**src/rtl/alu_pkg.sv**
```systemverilog
// Shared definitions for the ALU arbitration slice: operand widths, func3
// encodings, the per-requester request bundle and the control FSM states.
package alu_pkg;

    localparam int ALU_W = 32;
    localparam int F3_W  = 3;

    localparam logic [F3_W-1:0] F3_ADD  = 3'b000;
    localparam logic [F3_W-1:0] F3_SLL  = 3'b001;
    localparam logic [F3_W-1:0] F3_SLT  = 3'b010;
    localparam logic [F3_W-1:0] F3_SLTU = 3'b011;
    localparam logic [F3_W-1:0] F3_XOR  = 3'b100;
    localparam logic [F3_W-1:0] F3_SR   = 3'b101;
    localparam logic [F3_W-1:0] F3_OR   = 3'b110;
    localparam logic [F3_W-1:0] F3_AND  = 3'b111;

    typedef struct packed {
        logic [ALU_W-1:0] operand1;
        logic [ALU_W-1:0] operand2;
        logic [F3_W-1:0]  func3;
        logic             subsra;
    } alu_req_t;

    typedef enum logic {
        EMPTY = 1'b0,
        FULL  = 1'b1
    } arb_state_e;

endpackage

```
**src/rtl/rr_arbiter.sv**
```systemverilog
// Combinational round-robin arbiter: the search starts at i_ptr and wraps,
// so the first valid request at or after the pointer wins.
module rr_arbiter #(
    parameter int N   = 2,
    parameter int IDW = 1
) (
    input  logic [N-1:0]   i_req,
    input  logic [IDW-1:0] i_ptr,
    input  logic           i_en,
    output logic [N-1:0]   o_gnt,
    output logic [IDW-1:0] o_gnt_idx
);

    logic           w_found;
    logic [IDW:0]   w_sum;
    logic [IDW-1:0] w_cand;
    logic [IDW-1:0] w_idx;

    // With no valid request the index falls back to the pointer so the
    // operand mux downstream stays deterministic.
    always_comb begin
        w_found = 1'b0;
        w_sum   = '0;
        w_cand  = '0;
        w_idx   = i_ptr;
        for (int k = 0; k < N; k++) begin
            w_sum = {1'b0, i_ptr} + (IDW+1)'(k);
            if (w_sum >= (IDW+1)'(N)) begin
                w_sum = w_sum - (IDW+1)'(N);
            end
            w_cand = w_sum[IDW-1:0];
            if (!w_found && i_req[w_cand]) begin
                w_found = 1'b1;
                w_idx   = w_cand;
            end
        end
    end

    always_comb begin
        o_gnt     = '0;
        o_gnt_idx = w_idx;
        if (w_found && i_en) begin
            o_gnt[w_idx] = 1'b1;
        end
    end

endmodule

```
**src/rtl/alu_arbiter.sv**
```systemverilog
// Shares one external combinational ALU among NUM_REQ requesters through a
// round-robin arbiter, capturing each result in a one-entry tagged register.
module alu_arbiter
    import alu_pkg::*;
#(
    parameter int NUM_REQ = 2,
    parameter int IDW     = (NUM_REQ > 1) ? $clog2(NUM_REQ) : 1
) (
    input  logic                     clk,
    input  logic                     rst_n,
    input  logic [NUM_REQ-1:0]       i_req_valid,
    output logic [NUM_REQ-1:0]       o_req_ready,
    input  logic [ALU_W*NUM_REQ-1:0] i_req_operand1,
    input  logic [ALU_W*NUM_REQ-1:0] i_req_operand2,
    input  logic [F3_W*NUM_REQ-1:0]  i_req_func3,
    input  logic [NUM_REQ-1:0]       i_req_subsra,
    output logic [ALU_W-1:0]         o_alu_operand1,
    output logic [ALU_W-1:0]         o_alu_operand2,
    output logic [F3_W-1:0]          o_alu_func3,
    output logic                     o_alu_subsra,
    input  logic [ALU_W-1:0]         i_alu_result,
    output logic                     o_rsp_valid,
    input  logic                     i_rsp_ready,
    output logic [ALU_W-1:0]         o_rsp_result,
    output logic [IDW-1:0]           o_rsp_id,
    output logic                     o_busy
);

    arb_state_e     r_state;
    logic [IDW-1:0] r_rr_ptr;
    logic [IDW-1:0] r_rsp_id;
    logic [ALU_W-1:0] r_rsp_result;
    logic           r_run;

    alu_req_t       w_req [NUM_REQ];
    logic [NUM_REQ-1:0] w_gnt;
    logic [IDW-1:0] w_gnt_idx;
    logic [IDW-1:0] w_next_ptr;
    logic           w_can_issue;
    logic           w_transfer;

    for (genvar g = 0; g < NUM_REQ; g++) begin : g_req
        assign w_req[g].operand1 = i_req_operand1[ALU_W*g +: ALU_W];
        assign w_req[g].operand2 = i_req_operand2[ALU_W*g +: ALU_W];
        assign w_req[g].func3    = i_req_func3[F3_W*g +: F3_W];
        assign w_req[g].subsra   = i_req_subsra[g];
    end

    // r_run keeps ready low until the first edge after reset release.
    assign w_can_issue = r_run && ((r_state == EMPTY) || i_rsp_ready);

    rr_arbiter #(
        .N   (NUM_REQ),
        .IDW (IDW)
    ) u_rr_arbiter (
        .i_req     (i_req_valid),
        .i_ptr     (r_rr_ptr),
        .i_en      (w_can_issue),
        .o_gnt     (w_gnt),
        .o_gnt_idx (w_gnt_idx)
    );

    assign o_req_ready = w_gnt;
    assign w_transfer  = |w_gnt;
    assign w_next_ptr  = (w_gnt_idx == IDW'(NUM_REQ - 1)) ? '0 : w_gnt_idx + IDW'(1);

    assign o_alu_operand1 = w_req[w_gnt_idx].operand1;
    assign o_alu_operand2 = w_req[w_gnt_idx].operand2;
    assign o_alu_func3    = w_req[w_gnt_idx].func3;
    assign o_alu_subsra   = w_req[w_gnt_idx].subsra;

    // A transfer may refill the register in the same cycle it drains.
    always_ff @(posedge clk or negedge rst_n) begin
        if (!rst_n) begin
            r_state      <= EMPTY;
            r_rr_ptr     <= '0;
            r_rsp_id     <= '0;
            r_rsp_result <= '0;
            r_run        <= 1'b0;
        end else begin
            r_run <= 1'b1;
            if (w_transfer) begin
                r_state      <= FULL;
                r_rsp_result <= i_alu_result;
                r_rsp_id     <= w_gnt_idx;
                r_rr_ptr     <= w_next_ptr;
            end else if ((r_state == FULL) && i_rsp_ready) begin
                r_state <= EMPTY;
            end
        end
    end

    assign o_rsp_valid  = (r_state == FULL);
    assign o_busy       = (r_state == FULL);
    assign o_rsp_result = r_rsp_result;
    assign o_rsp_id     = r_rsp_id;

    a_ready_onehot0: assert property (@(posedge clk) disable iff (!rst_n)
        $onehot0(o_req_ready));

    a_rsp_stable: assert property (@(posedge clk) disable iff (!rst_n)
        (o_rsp_valid && !i_rsp_ready) |=> ($stable(o_rsp_result) && $stable(o_rsp_id)));

endmodule
```
**config.mk**
```make
export PLATFORM = asap7
export DESIGN_NAME = alu_arbiter
export DESIGN_NICKNAME = d
export VERILOG_FILES = /design/src/rtl/alu_pkg.sv /design/src/rtl/rr_arbiter.sv /design/src/rtl/alu_arbiter.sv
export SDC_FILE = /design/constraint.sdc
export NUM_CORES = 1
export LEC_CHECK = 0
export ABC_AREA = 1
export BUFFER_PORTS_ARGS = -buffer_cell BUFx2_ASAP7_75t_R
export CORE_UTILIZATION = 43
export CORNER = WC
export CTS_CLUSTER_SIZE = 8
export DETAILED_ROUTE_END_ITERATION = 8
export PLACE_DENSITY = 0.86
export SKIP_CTS_REPAIR_TIMING = 1
export SYNTH_ARGS = -nofsm -noshare
export SYNTH_HDL_FRONTEND = slang
export SYNTH_HIERARCHICAL = 1
export SYNTH_MINIMUM_KEEP_SIZE = 0
export SYNTH_SLANG_ARGS = --single-unit
```
**constraint.sdc**
```tcl
# times in ps, capacitances in fF
create_clock -name clk -period 680 [get_ports clk]
set_clock_uncertainty 10 [all_clocks]
set_input_delay 34 -clock clk [delete_from_list [all_inputs] [get_ports clk]]
set_output_delay 34 -clock clk [all_outputs]
set_load 5 [all_outputs]
```
# --- Word level (Yosys, flattened, before mapping) ---
# Cells that the tools add are included.
word_totals:
  word_cells: 46
  reg_bits: 36
op_classes:
  muxes: 19
  n_lt_le_gt_ge: 7
  bitwise_logic: 2
  n_reduce_logical: 9
  add_sub_neg: 4
ops:
  columns: ["cell", "n"]
  rows:
  - ["$mux 68", 3]
  - ["$mux 1", 14]
  - ["$lt 1x2->1 const B", 3]
  - ["$logic_and 1x1->1", 5]
  - ["$ge 2x2->1 const B", 2]
  - ["$add 1x1->2 const B", 1]
  - ["$ge 1x2->1 const B", 1]
  - ["$mux 2", 1]
  - ["$not 1->2", 1]
  - ["$reduce_bool 2->1", 1]
  - ["$reduce_or 2->1", 1]
  - ["$sub 1x1->1 const B", 2]
  - ["$add 1x1->1 const B", 1]
  - ["$demux 1 s1", 1]
  - ["$ge 1x1->1 const B", 1]
  - ["$logic_not 1->1", 1]
  - ["$logic_or 1x1->1", 1]
  - ["$not 1->1", 1]

# --- Logic depth before layout (Yosys ltp) ---
# Gate-level depths: netlist of the first run.
depth:
  word_depth: 15
  ltp_mapped: 9

# --- Cells and area by module ---
# The synthesis of the first run kept the hierarchy.
modules_own_cells:
  columns: ["module", "instances", "cells_per_inst", "area_per_inst_um2", "seq_area_each_um2"]
  rows:
  - ["alu_arbiter", 1, 379, 48.435, 13.647]
  - ["rr_arbiter", 1, 7, 0.656, 0.000]

# --- Worst setup path after synthesis of the first run ---
# Ideal clock, no wire load.
synth_path:
  path_type: "reg2reg"
  start: "register r_state, in the netlist o_busy"
  end: "register r_rsp_result[10], in the netlist o_rsp_result[10]"
  n_path_buf: 2
  required_ps: 631.5
  arrival_time_ps: 375.3
  path_stages_with_launch: 8
  path_slack_ps: 256.2
  period_less_slack_ps: 423.8
  cell_sequence: "DFFASRHQNx1 OA21x2 INVx1 AOI211x1 BUFx12f BUFx4 OAI21x1 OAI21x1"
synth_via:
  elab_chain_cells: 6
synth_lines:
  columns: ["item", "line", "rtl"]
  rows:
  - ["start: declaration", "alu_arbiter.sv:29", "arb_state_e r_state;"]
  - ["start signal: assignment", "alu_arbiter.sv:75", "r_state <= EMPTY;"]
  - ["start signal: assignment", "alu_arbiter.sv:83", "r_state <= FULL;"]
  - ["start signal: assignment", "alu_arbiter.sv:88", "r_state <= EMPTY;"]
  - ["$not 1->1", "alu_arbiter.sv:50", "assign w_can_issue = r_run && ((r_state == EMPTY) || i_rsp_ready);"]
  - ["$logic_or 1x1->1", "alu_arbiter.sv:50", null]
  - ["$logic_and 1x1->1", "alu_arbiter.sv:50", null]
  - ["net w_can_issue", "alu_arbiter.sv:39", "logic w_can_issue;"]
  - ["$logic_and 1x1->1", "rr_arbiter.sv:42", "if (w_found && i_en) begin"]
  - ["$mux 2", "rr_arbiter.sv:42", null]
  - ["net o_req_ready[0]", "alu_arbiter.sv:12", "output logic [NUM_REQ-1:0] o_req_ready,"]
  - ["$reduce_or 2->1", "alu_arbiter.sv:64", "assign w_transfer = |w_gnt;"]
  - ["end signal: assignment", "alu_arbiter.sv:84", "r_rsp_result <= i_alu_result;"]
  - ["end: declaration", "alu_arbiter.sv:32", "logic [ALU_W-1:0] r_rsp_result;"]
# The timed path passes the listed nets, and every way through them passes these cells.
# A chain may end at the register's enable or synchronous reset.

# --- Worst setup path after layout of the first run ---
layout_path:
  start: "register r_rr_ptr"
  end: "output port o_alu_operand2[17]"
layout_via:
  elab_chain_cells: 12
  word_cells_on_any_way: 20
  cone_classes: "add/sub: 3; order compare: 2; mux: 12; bitwise: 1; reduce/logical: 2"
layout_lines:
  columns: ["item", "line", "rtl"]
  rows:
  - ["start: declaration", "alu_arbiter.sv:30", "logic [IDW-1:0] r_rr_ptr;"]
  - ["start signal: assignment", "alu_arbiter.sv:86", "r_rr_ptr <= w_next_ptr;"]
  - ["$ge 1x2->1 or $sub 1x1->1 (tied branches)", "rr_arbiter.sv:28, rr_arbiter.sv:29", null]
  - ["$mux 1", "rr_arbiter.sv:28", "if (w_sum >= (IDW+1)'(N)) begin"]
  - ["$mux 1 (implied by the code) (2 in series)", "rr_arbiter.sv:32", "if (!w_found && i_req[w_cand]) begin"]
  - ["$mux 1", "rr_arbiter.sv:32", null]
  - ["$logic_not 1->1", "rr_arbiter.sv:32", null]
  - ["$logic_and 1x1->1", "rr_arbiter.sv:32", null]
  - ["$mux 1 *", "rr_arbiter.sv:32", null]
  - ["net w_gnt_idx", "alu_arbiter.sv:37", "logic [IDW-1:0] w_gnt_idx;"]
  - ["$not 1->2 (implied by the code) *", "alu_arbiter.sv:68", "assign o_alu_operand2 = w_req[w_gnt_idx].operand2;"]
  - ["$mux 68 * (3 in series)", null, null]
  - ["end: declaration", "alu_arbiter.sv:18", "output logic [ALU_W-1:0] o_alu_operand2,"]
# Mark *: on every way through the listed nets, which the timed path passes. The rest lies on a longest branch. The select of a mux whose other input is x is not followed.

==> results of run 1 <==
==> layout make-up <==
| cell class | instances | area [µm²] |
|---|---|---|
| flip-flops and latches | 36 | 13.6 |
| clock buffers | 5 | 0.510 |
| tie cells | 37 | 1.62 |
| fillers | 539 | 36.6 |
| multi-input cells | 212 | 25.7 |
| inverters | 109 | 4.86 |
| repair buffers | 358 | 26.6 |
| clock inverters | 3 | 0.277 |
| well taps | 78 | 2.27 |
==> power groups by stage <==
stage / registers (mW) / logic (mW) / clock network (mW)
floorplan: 0.0827 / 0.211 / 0
global placement: 0.0845 / 0.263 / 0
detailed placement: 0.0845 / 0.267 / 0
CTS: 0.0837 / 0.267 / 0.0311
global route: 0.0851 / 0.282 / 0.0327
finish: 0.0838 / 0.272 / 0.0308
==> routing by layer <==
layer / vias up / share of wire [%] / global-route usage [%]
M1: 1869 / - / -
M2: 2426 / 32 / 22.8
M3: 446 / 48 / 20.4
M4: 125 / 15 / 6.06
M5: 0 / 5.5 / 3.70
M6: 0 / 0 / 0
M7: - / 0 / 0
==> synthesized netlist by cell type, types with 4 or more instances <==
| cell type | n |
|---|---|
| NAND2x2 | 50 |
| BUFx12f | 12 |
| NAND2x1 | 21 |
| INVx1 | 107 |
| BUFx3 | 4 |
| BUFx2 | 4 |
| BUFx6f | 6 |
| DFFASRHQNx1 | 36 |
| OAI21x1 | 136 |
==> state kept, by name, indices dropped and copies added (netlist names) <==
name and count:
o_rsp_id 1, o_rsp_result 32, o_busy 1, r_run 1
r_rr_ptr 1
==> cells by family after synthesis <==
| logic type | share of synthesized area, % |
|---|---|
| AOI/OAI and AO/OA | 33.1 |
| buffers and inverters | 19.8 |
| other | 0.0891 |
| and+or+nand+nor | 18.9 |
| adders and majority gates | 0.267 |
| DFF | 27.8 |
==> worst min-delay path by stage <==
| stage | startpoint | end | slack (ps) |
|---|---|---|---|
| floorplan | rst_n | o_busy$_DFFE_PN0P_ | -4 |
| global placement | i_rsp_ready | o_busy$_DFFE_PN0P_ | 43 |
| detailed placement | i_rsp_ready | o_busy$_DFFE_PN0P_ | 44 |
| CTS | i_rsp_ready | o_busy$_DFFE_PN0P_ | -47 |
| global route | i_alu_result[7] | o_rsp_result[7]$_DFFE_PN0P_ | 9 |
| finish | rst_n | o_rsp_result[6]$_DFFE_PN0P_ | 6 |
==> stage by stage <==
step	power [mW]	util (%)	area, µm²	hold slack, ps
after global routing	0.400	67.3	75.4	8.92
final	0.386	67.3	75.4	5.78
after detailed placement	0.351	62.2	69.6	44.4
after floorplan	0.294	-	50.7	-4.25
after global placement	0.347	62.2	69.6	43.2
after CTS	0.381	62.9	70.4	-47.2
==> reports/summary.txt, run 1 <==
outcome -> finished clean
Die Y -> 12.7 µm
DIE WIDTH -> 12.7 µm
most frequent cells in the layout -> BUFx2, OAI21x1, INVx1, NAND2x2, TIEHIx1
GRT overflow -> 0
vias in the first global route -> 4389
Logic pwr share -> 70.3%
worst hold path type -> in -> async
Detailed Place HPWL -> 1.28 mm
commonest non-fill, non-tap cell in the layout -> BUFx2
Final Hold Viols -> 0
Max Clk Rate -> 1650 MHz
CTS tree -> done
final slew viol count -> 0
number of DRC markers in iteration 0 -> 30
Clk Latency, worst-skew pair -> 79 ps
Distinct cells, synth -> 19
FF-to-FF setup slack -> 242 ps
Avg Cell Area, Syn -> 0.127 µm²
share of cells above drive strength 1 -> 55.4%
# setup viols final -> 0
Nets -> 932
Cell Int Power -> 0.177 mW
WP buf/inv -> 3
ys flop type -> DFFASRHQNx1
CP Capture Type -> output pin
synthesis-to-layout area growth -> 53.6%
Detail Route M4 WL -> 235 µm
antenna viol nets, final -> 0
initial core utilization -> 43.8%
Net Switching -> 0.209 mW
Startpoint Class -> flip-flop
worst IR drop on VDD -> 2.83 mV
die area -> 161 µm²
placed cells -> 762
core area -> 112 µm²
Synth async-reset ratio -> 100%
Power Dens Cells -> 5120 nW/µm²
Worst Setup SP -> r_rr_ptr$_DFFE_PN0P_
Worst Setup Path Type -> reg -> out
clock-pin transition on the worst setup and hold timing paths -> 39 ps
DR vias -> 4866
TritonCTS buffer count -> 5
reg2reg start -> o_busy$_DFFE_PN0P_
max cap viols -> 0
Critical Path Fanout Max -> 27
critical path's largest stage delay -> 151 ps
GRT Util Overall -> 10.7%
Clock power frac -> 8.0%
root buffer cell -> BUFx4
Syn Std Cell Area -> 49.1 µm²
sw frac -> 54.0%
largest net degree at the start of global routing -> 37
leakage -> 751 nW
Cell Chain, Critical Path -> INVx1, MAJx2, BUFx5, NAND2x2, OAI21x1, BUFx2
Critical Path RT -> 636 ps
Clock Tree Buf Depth -> 2
Crit path max-delay family -> buffers and inverters
global-route wire length before repair -> 2.24 mm
Warnings, synthesis -> 33
via-per-instance ratio -> 5.81
area fraction of the dominant cell type after synthesis -> 32.3%
clock sinks -> 36
io pins -> 278
RePlAce Congestion -> 0.568
M3 WL -> 745 µm
worst setup path end -> o_alu_operand2[17]
Routed WL -> 1.56 mm
Routed wire per std cell -> 1.86 µm
Crit. path cell count -> 6
CTS H-tree lvls -> 2
worst slew pin tran -> 258 ps
RSZ-0062 raised after global routing -> no
leading area contributor after synthesis -> OAI21x1
Seq/Total Area, Yosys -> 27.8%
Worst EP arrival -> 561 ps
critical path's slowest cell -> MAJx2
reg2reg path depth -> 6
FP Rows -> 39
Sequential Power Share -> 21.7%
M2 Routed Length -> 491 µm
antenna diode count -> 0
post-synthesis register bit count -> 36
Worst Slack Setup Final -> 74.7 ps
fin cells -> 838
post-route setup TNS -> 0 ps
Port Buffers -> 277
Max-slew headroom -> 19.5%
Placement Setup Slack -> 162 ps
capturing point of the worst reg2reg path -> o_rsp_result[15]$_DFFE_PN0P_
Mapped Cells -> 386
minimum clock period -> 605 ps
DRC Markers -> 0
crit share post-route -> 89.0%
largest cells by area after synthesis -> OAI21x1, DFFASRHQNx1, NAND2x2, INVx1, BUFx12f
Detailed Routing Iterations Pass 1 -> 6
Note: power is estimated with default switching activity, not from simulation.
==> run 2: changes to the inputs <==
--- a/config.mk
+++ b/config.mk
@@ -7,11 +7,11 @@
 export LEC_CHECK = 0
 export ABC_AREA = 1
 export BUFFER_PORTS_ARGS = -buffer_cell BUFx2_ASAP7_75t_R
-export CORE_UTILIZATION = 43
+export CORE_UTILIZATION = 47
 export CORNER = WC
 export CTS_CLUSTER_SIZE = 8
 export DETAILED_ROUTE_END_ITERATION = 8
-export PLACE_DENSITY = 0.86
+export PLACE_DENSITY = 0.92
 export SKIP_CTS_REPAIR_TIMING = 1
 export SYNTH_ARGS = -nofsm -noshare
 export SYNTH_HDL_FRONTEND = slang
==> constraint.sdc (replaced) <==
# times in ps, capacitances in fF
create_clock -name clk -period 680 [get_ports clk]
set_clock_uncertainty 10 [all_clocks]
set_input_delay 136 -clock clk [delete_from_list [all_inputs] [get_ports clk]]
set_output_delay 136 -clock clk [all_outputs]
set_load 5 [all_outputs]
==> run 2 against run 1 <==
Count of clock-buffer cells in the layout up 2; sequential power about the same; non-clock buffer count down 69; first-iteration DRC count unchanged; sequential share of layout area up 1.3 points; wire length down 8.6%; maximum frequency down 7.8%; critical path type unchanged; global-route usage up 0.85 points; critical endpoint is now o_alu_operand2[16]; core utilization up 1.9 points; power down 1.9%.
==> reports/summary.txt, run 2 (synthesized netlist as in run 1, its figures left out) <==
outcome -> finished clean
most frequent cells in the layout -> BUFx2, OAI21x1, INVx1, NAND2x2, TIEHIx1
post-route cell area -> 70.2 µm² (-6.9%)
worst hold path type -> in -> reg
Pwr Total -> 0.379 mW (-1.9%)
post-route setup TNS -> 0 ps (unchanged)
vias in the first global route -> 4403 (+0.32%)
Power Dens Cells -> 5390 nW/µm² (+5.3%)
clock sinks -> 36 (unchanged)
antenna diode count -> 0 (unchanged)
Max Clk Rate -> 1520 MHz (-7.8%)
GRT overflow -> 0 (unchanged)
CTS H-tree lvls -> 2 (unchanged)
Die Y -> 12.2 µm (-3.7%)
# setup viols final -> 0 (unchanged)
placed cells -> 757 (-0.66%)
Largest register FFs -> 32 (unchanged)
WP buf/inv -> 3 (unchanged)
global-route wire length before repair -> 2.23 mm (-0.62%)
max cap viols -> 0 (unchanged)
die area -> 149 µm² (-7.2%)
initial core utilization -> 48.4% (+4.6 points)
commonest non-fill, non-tap cell in the layout -> BUFx2
M3 WL -> 634 µm (-15%)
via-per-instance ratio -> 5.89 (+1.4%)
DRC Markers -> 0 (unchanged)
worst slew pin tran -> 241 ps (-16.5 ps)
GRT Util Overall -> 11.6% (+0.85 points)
Routed WL -> 1.42 mm (-8.6%)
Critical Path RT -> 534 ps (-102 ps)
Detailed Routing Iterations Pass 1 -> 4 (-2)
critical path's slowest cell -> BUFx5
Worst Setup Path Type -> reg -> out
CP Capture Type -> output pin
FP Rows -> 37 (-5.1%)
DIE WIDTH -> 12.2 µm (-3.7%)
io pins -> 278 (unchanged)
Crit path max-delay family -> buffers and inverters
Final Hold Viols -> 0 (unchanged)
clock-pin transition on the worst setup and hold timing paths -> 55 ps (+15 ps)
M2 Routed Length -> 423 µm (-14%)
core area -> 101 µm² (-9.5%)
Detail Route M4 WL -> 253 µm (+7.7%)
number of DRC markers in iteration 0 -> 30 (unchanged)
largest net degree at the start of global routing -> 37 (unchanged)
hold_ws -> 51.0 ps (+45.2 ps)
Startpoint Class -> flip-flop
Cell Chain, Critical Path -> INVx1, MAJx2, BUFx5, NAND2x2, OAI21x1, BUFx2
CTS tree -> done
placed cell area -> 69.3 µm² (-0.44%)
DR vias -> 4506 (-7.4%)
Clock Tree Buf Depth -> 2 (unchanged)
root buffer cell -> BUFx2
Clk Latency, worst-skew pair -> 79 ps (about the same)
synthesis-to-layout area growth -> 43.0%
minimum clock period -> 656 ps (+51.1 ps)
Routed wire per std cell -> 1.86 µm (+0.12%)
Max-slew headroom -> 24.7% (+5.2 points)
critical path's largest stage delay -> 108 ps (-42 ps)
crit share post-route -> 96.5% (+7.5 points)
Critical Path Fanout Max -> 32 (+19%)
Nets -> 863 (-7.4%)
fin cells -> 765 (-8.7%)
Detailed Place HPWL -> 1.28 mm (+0.62%)
RSZ-0062 raised after global routing -> no
RePlAce Congestion -> 0.617 (+8.5%)
leakage -> 684 nW (-8.8%)
final slew viol count -> 0 (unchanged)
Port Buffers -> 277 (unchanged)
worst IR drop on VDD -> 2.26 mV (-20%)
Worst EP arrival -> 510 ps (-51 ps)
TritonCTS buffer count -> 5 (unchanged)
share of cells above drive strength 1 -> 50.9% (-4.5 points)
antenna viol nets, final -> 0 (unchanged)
## run 2: stage by stage
step	worst slack, ps	util [%]
floorplan	192	-
detailed placement	67.3	68.4
finish	23.6	69.2
global route	1.38	69.2
CTS	14.1	69.2
global placement	79.2	68.4
## run 2: worst paths after layout
kind / startpoint / to / slack [ps] / depth (start not counted)
setup reg to reg: o_busy$_DFFE_PN0P_ / o_rsp_result[26]$_DFFE_PN0P_ / 222 / 6
hold / removal: i_rsp_ready / o_busy$_DFFE_PN0P_ / 51 / 2
setup / recovery: r_rr_ptr$_DFFE_PN0P_ / o_alu_operand2[16] / 24 / 6
hold reg to reg: o_rsp_result[23]$_DFFE_PN0P_ / o_rsp_result[23]$_DFFE_PN0P_ / 70 / 1
max in group asynchronous: rst_n / o_rsp_result[1]$_DFFE_PN0P_ / 517 / 1
min in group asynchronous: rst_n / o_rsp_result[8]$_DFFE_PN0P_ / 82 / 1
## run 2: area by class of cell
cell class | instances | area [µm²]
clock buffer | 7 | 0.744
sequential | 36 | 13.6
clock inverter | 1 | 0.117
multi-input combinational | 212 | 25.7
timing repair buffer | 289 | 21.4
tap | 74 | 2.16
tie | 37 | 1.62
fill | 494 | 31.2
inverter | 109 | 4.86
## run 2: where the power goes
part / internal (mW) / total (mW) / switching (mW)
logic: 0.0885 / 0.262 / 0.173
clock network: 0.0155 / 0.0325 / 0.0170
registers: 0.0698 / 0.0837 / 0.0139
## run 2: per-layer routing
layer / share of wire, % / global-route usage [%] / vias up
M2: 30 / 24.7 / 2231
M3: 45 / 21.9 / 413
M4: 18 / 5.83 / 131
M5: 7.9 / 4.78 / 0
M7: 0 / 0 / -
M1: - / - / 1731
M6: 0 / 0 / 0
## run 2: worst register-to-register path, stage delays in order, from the launching register on
cell and delay, ps:
DFFASRHQNx1 109, OA21x2 47, INVx1 15, AOI211x1 43
BUFx3 116, OAI21x1 65, OAI21x1 21
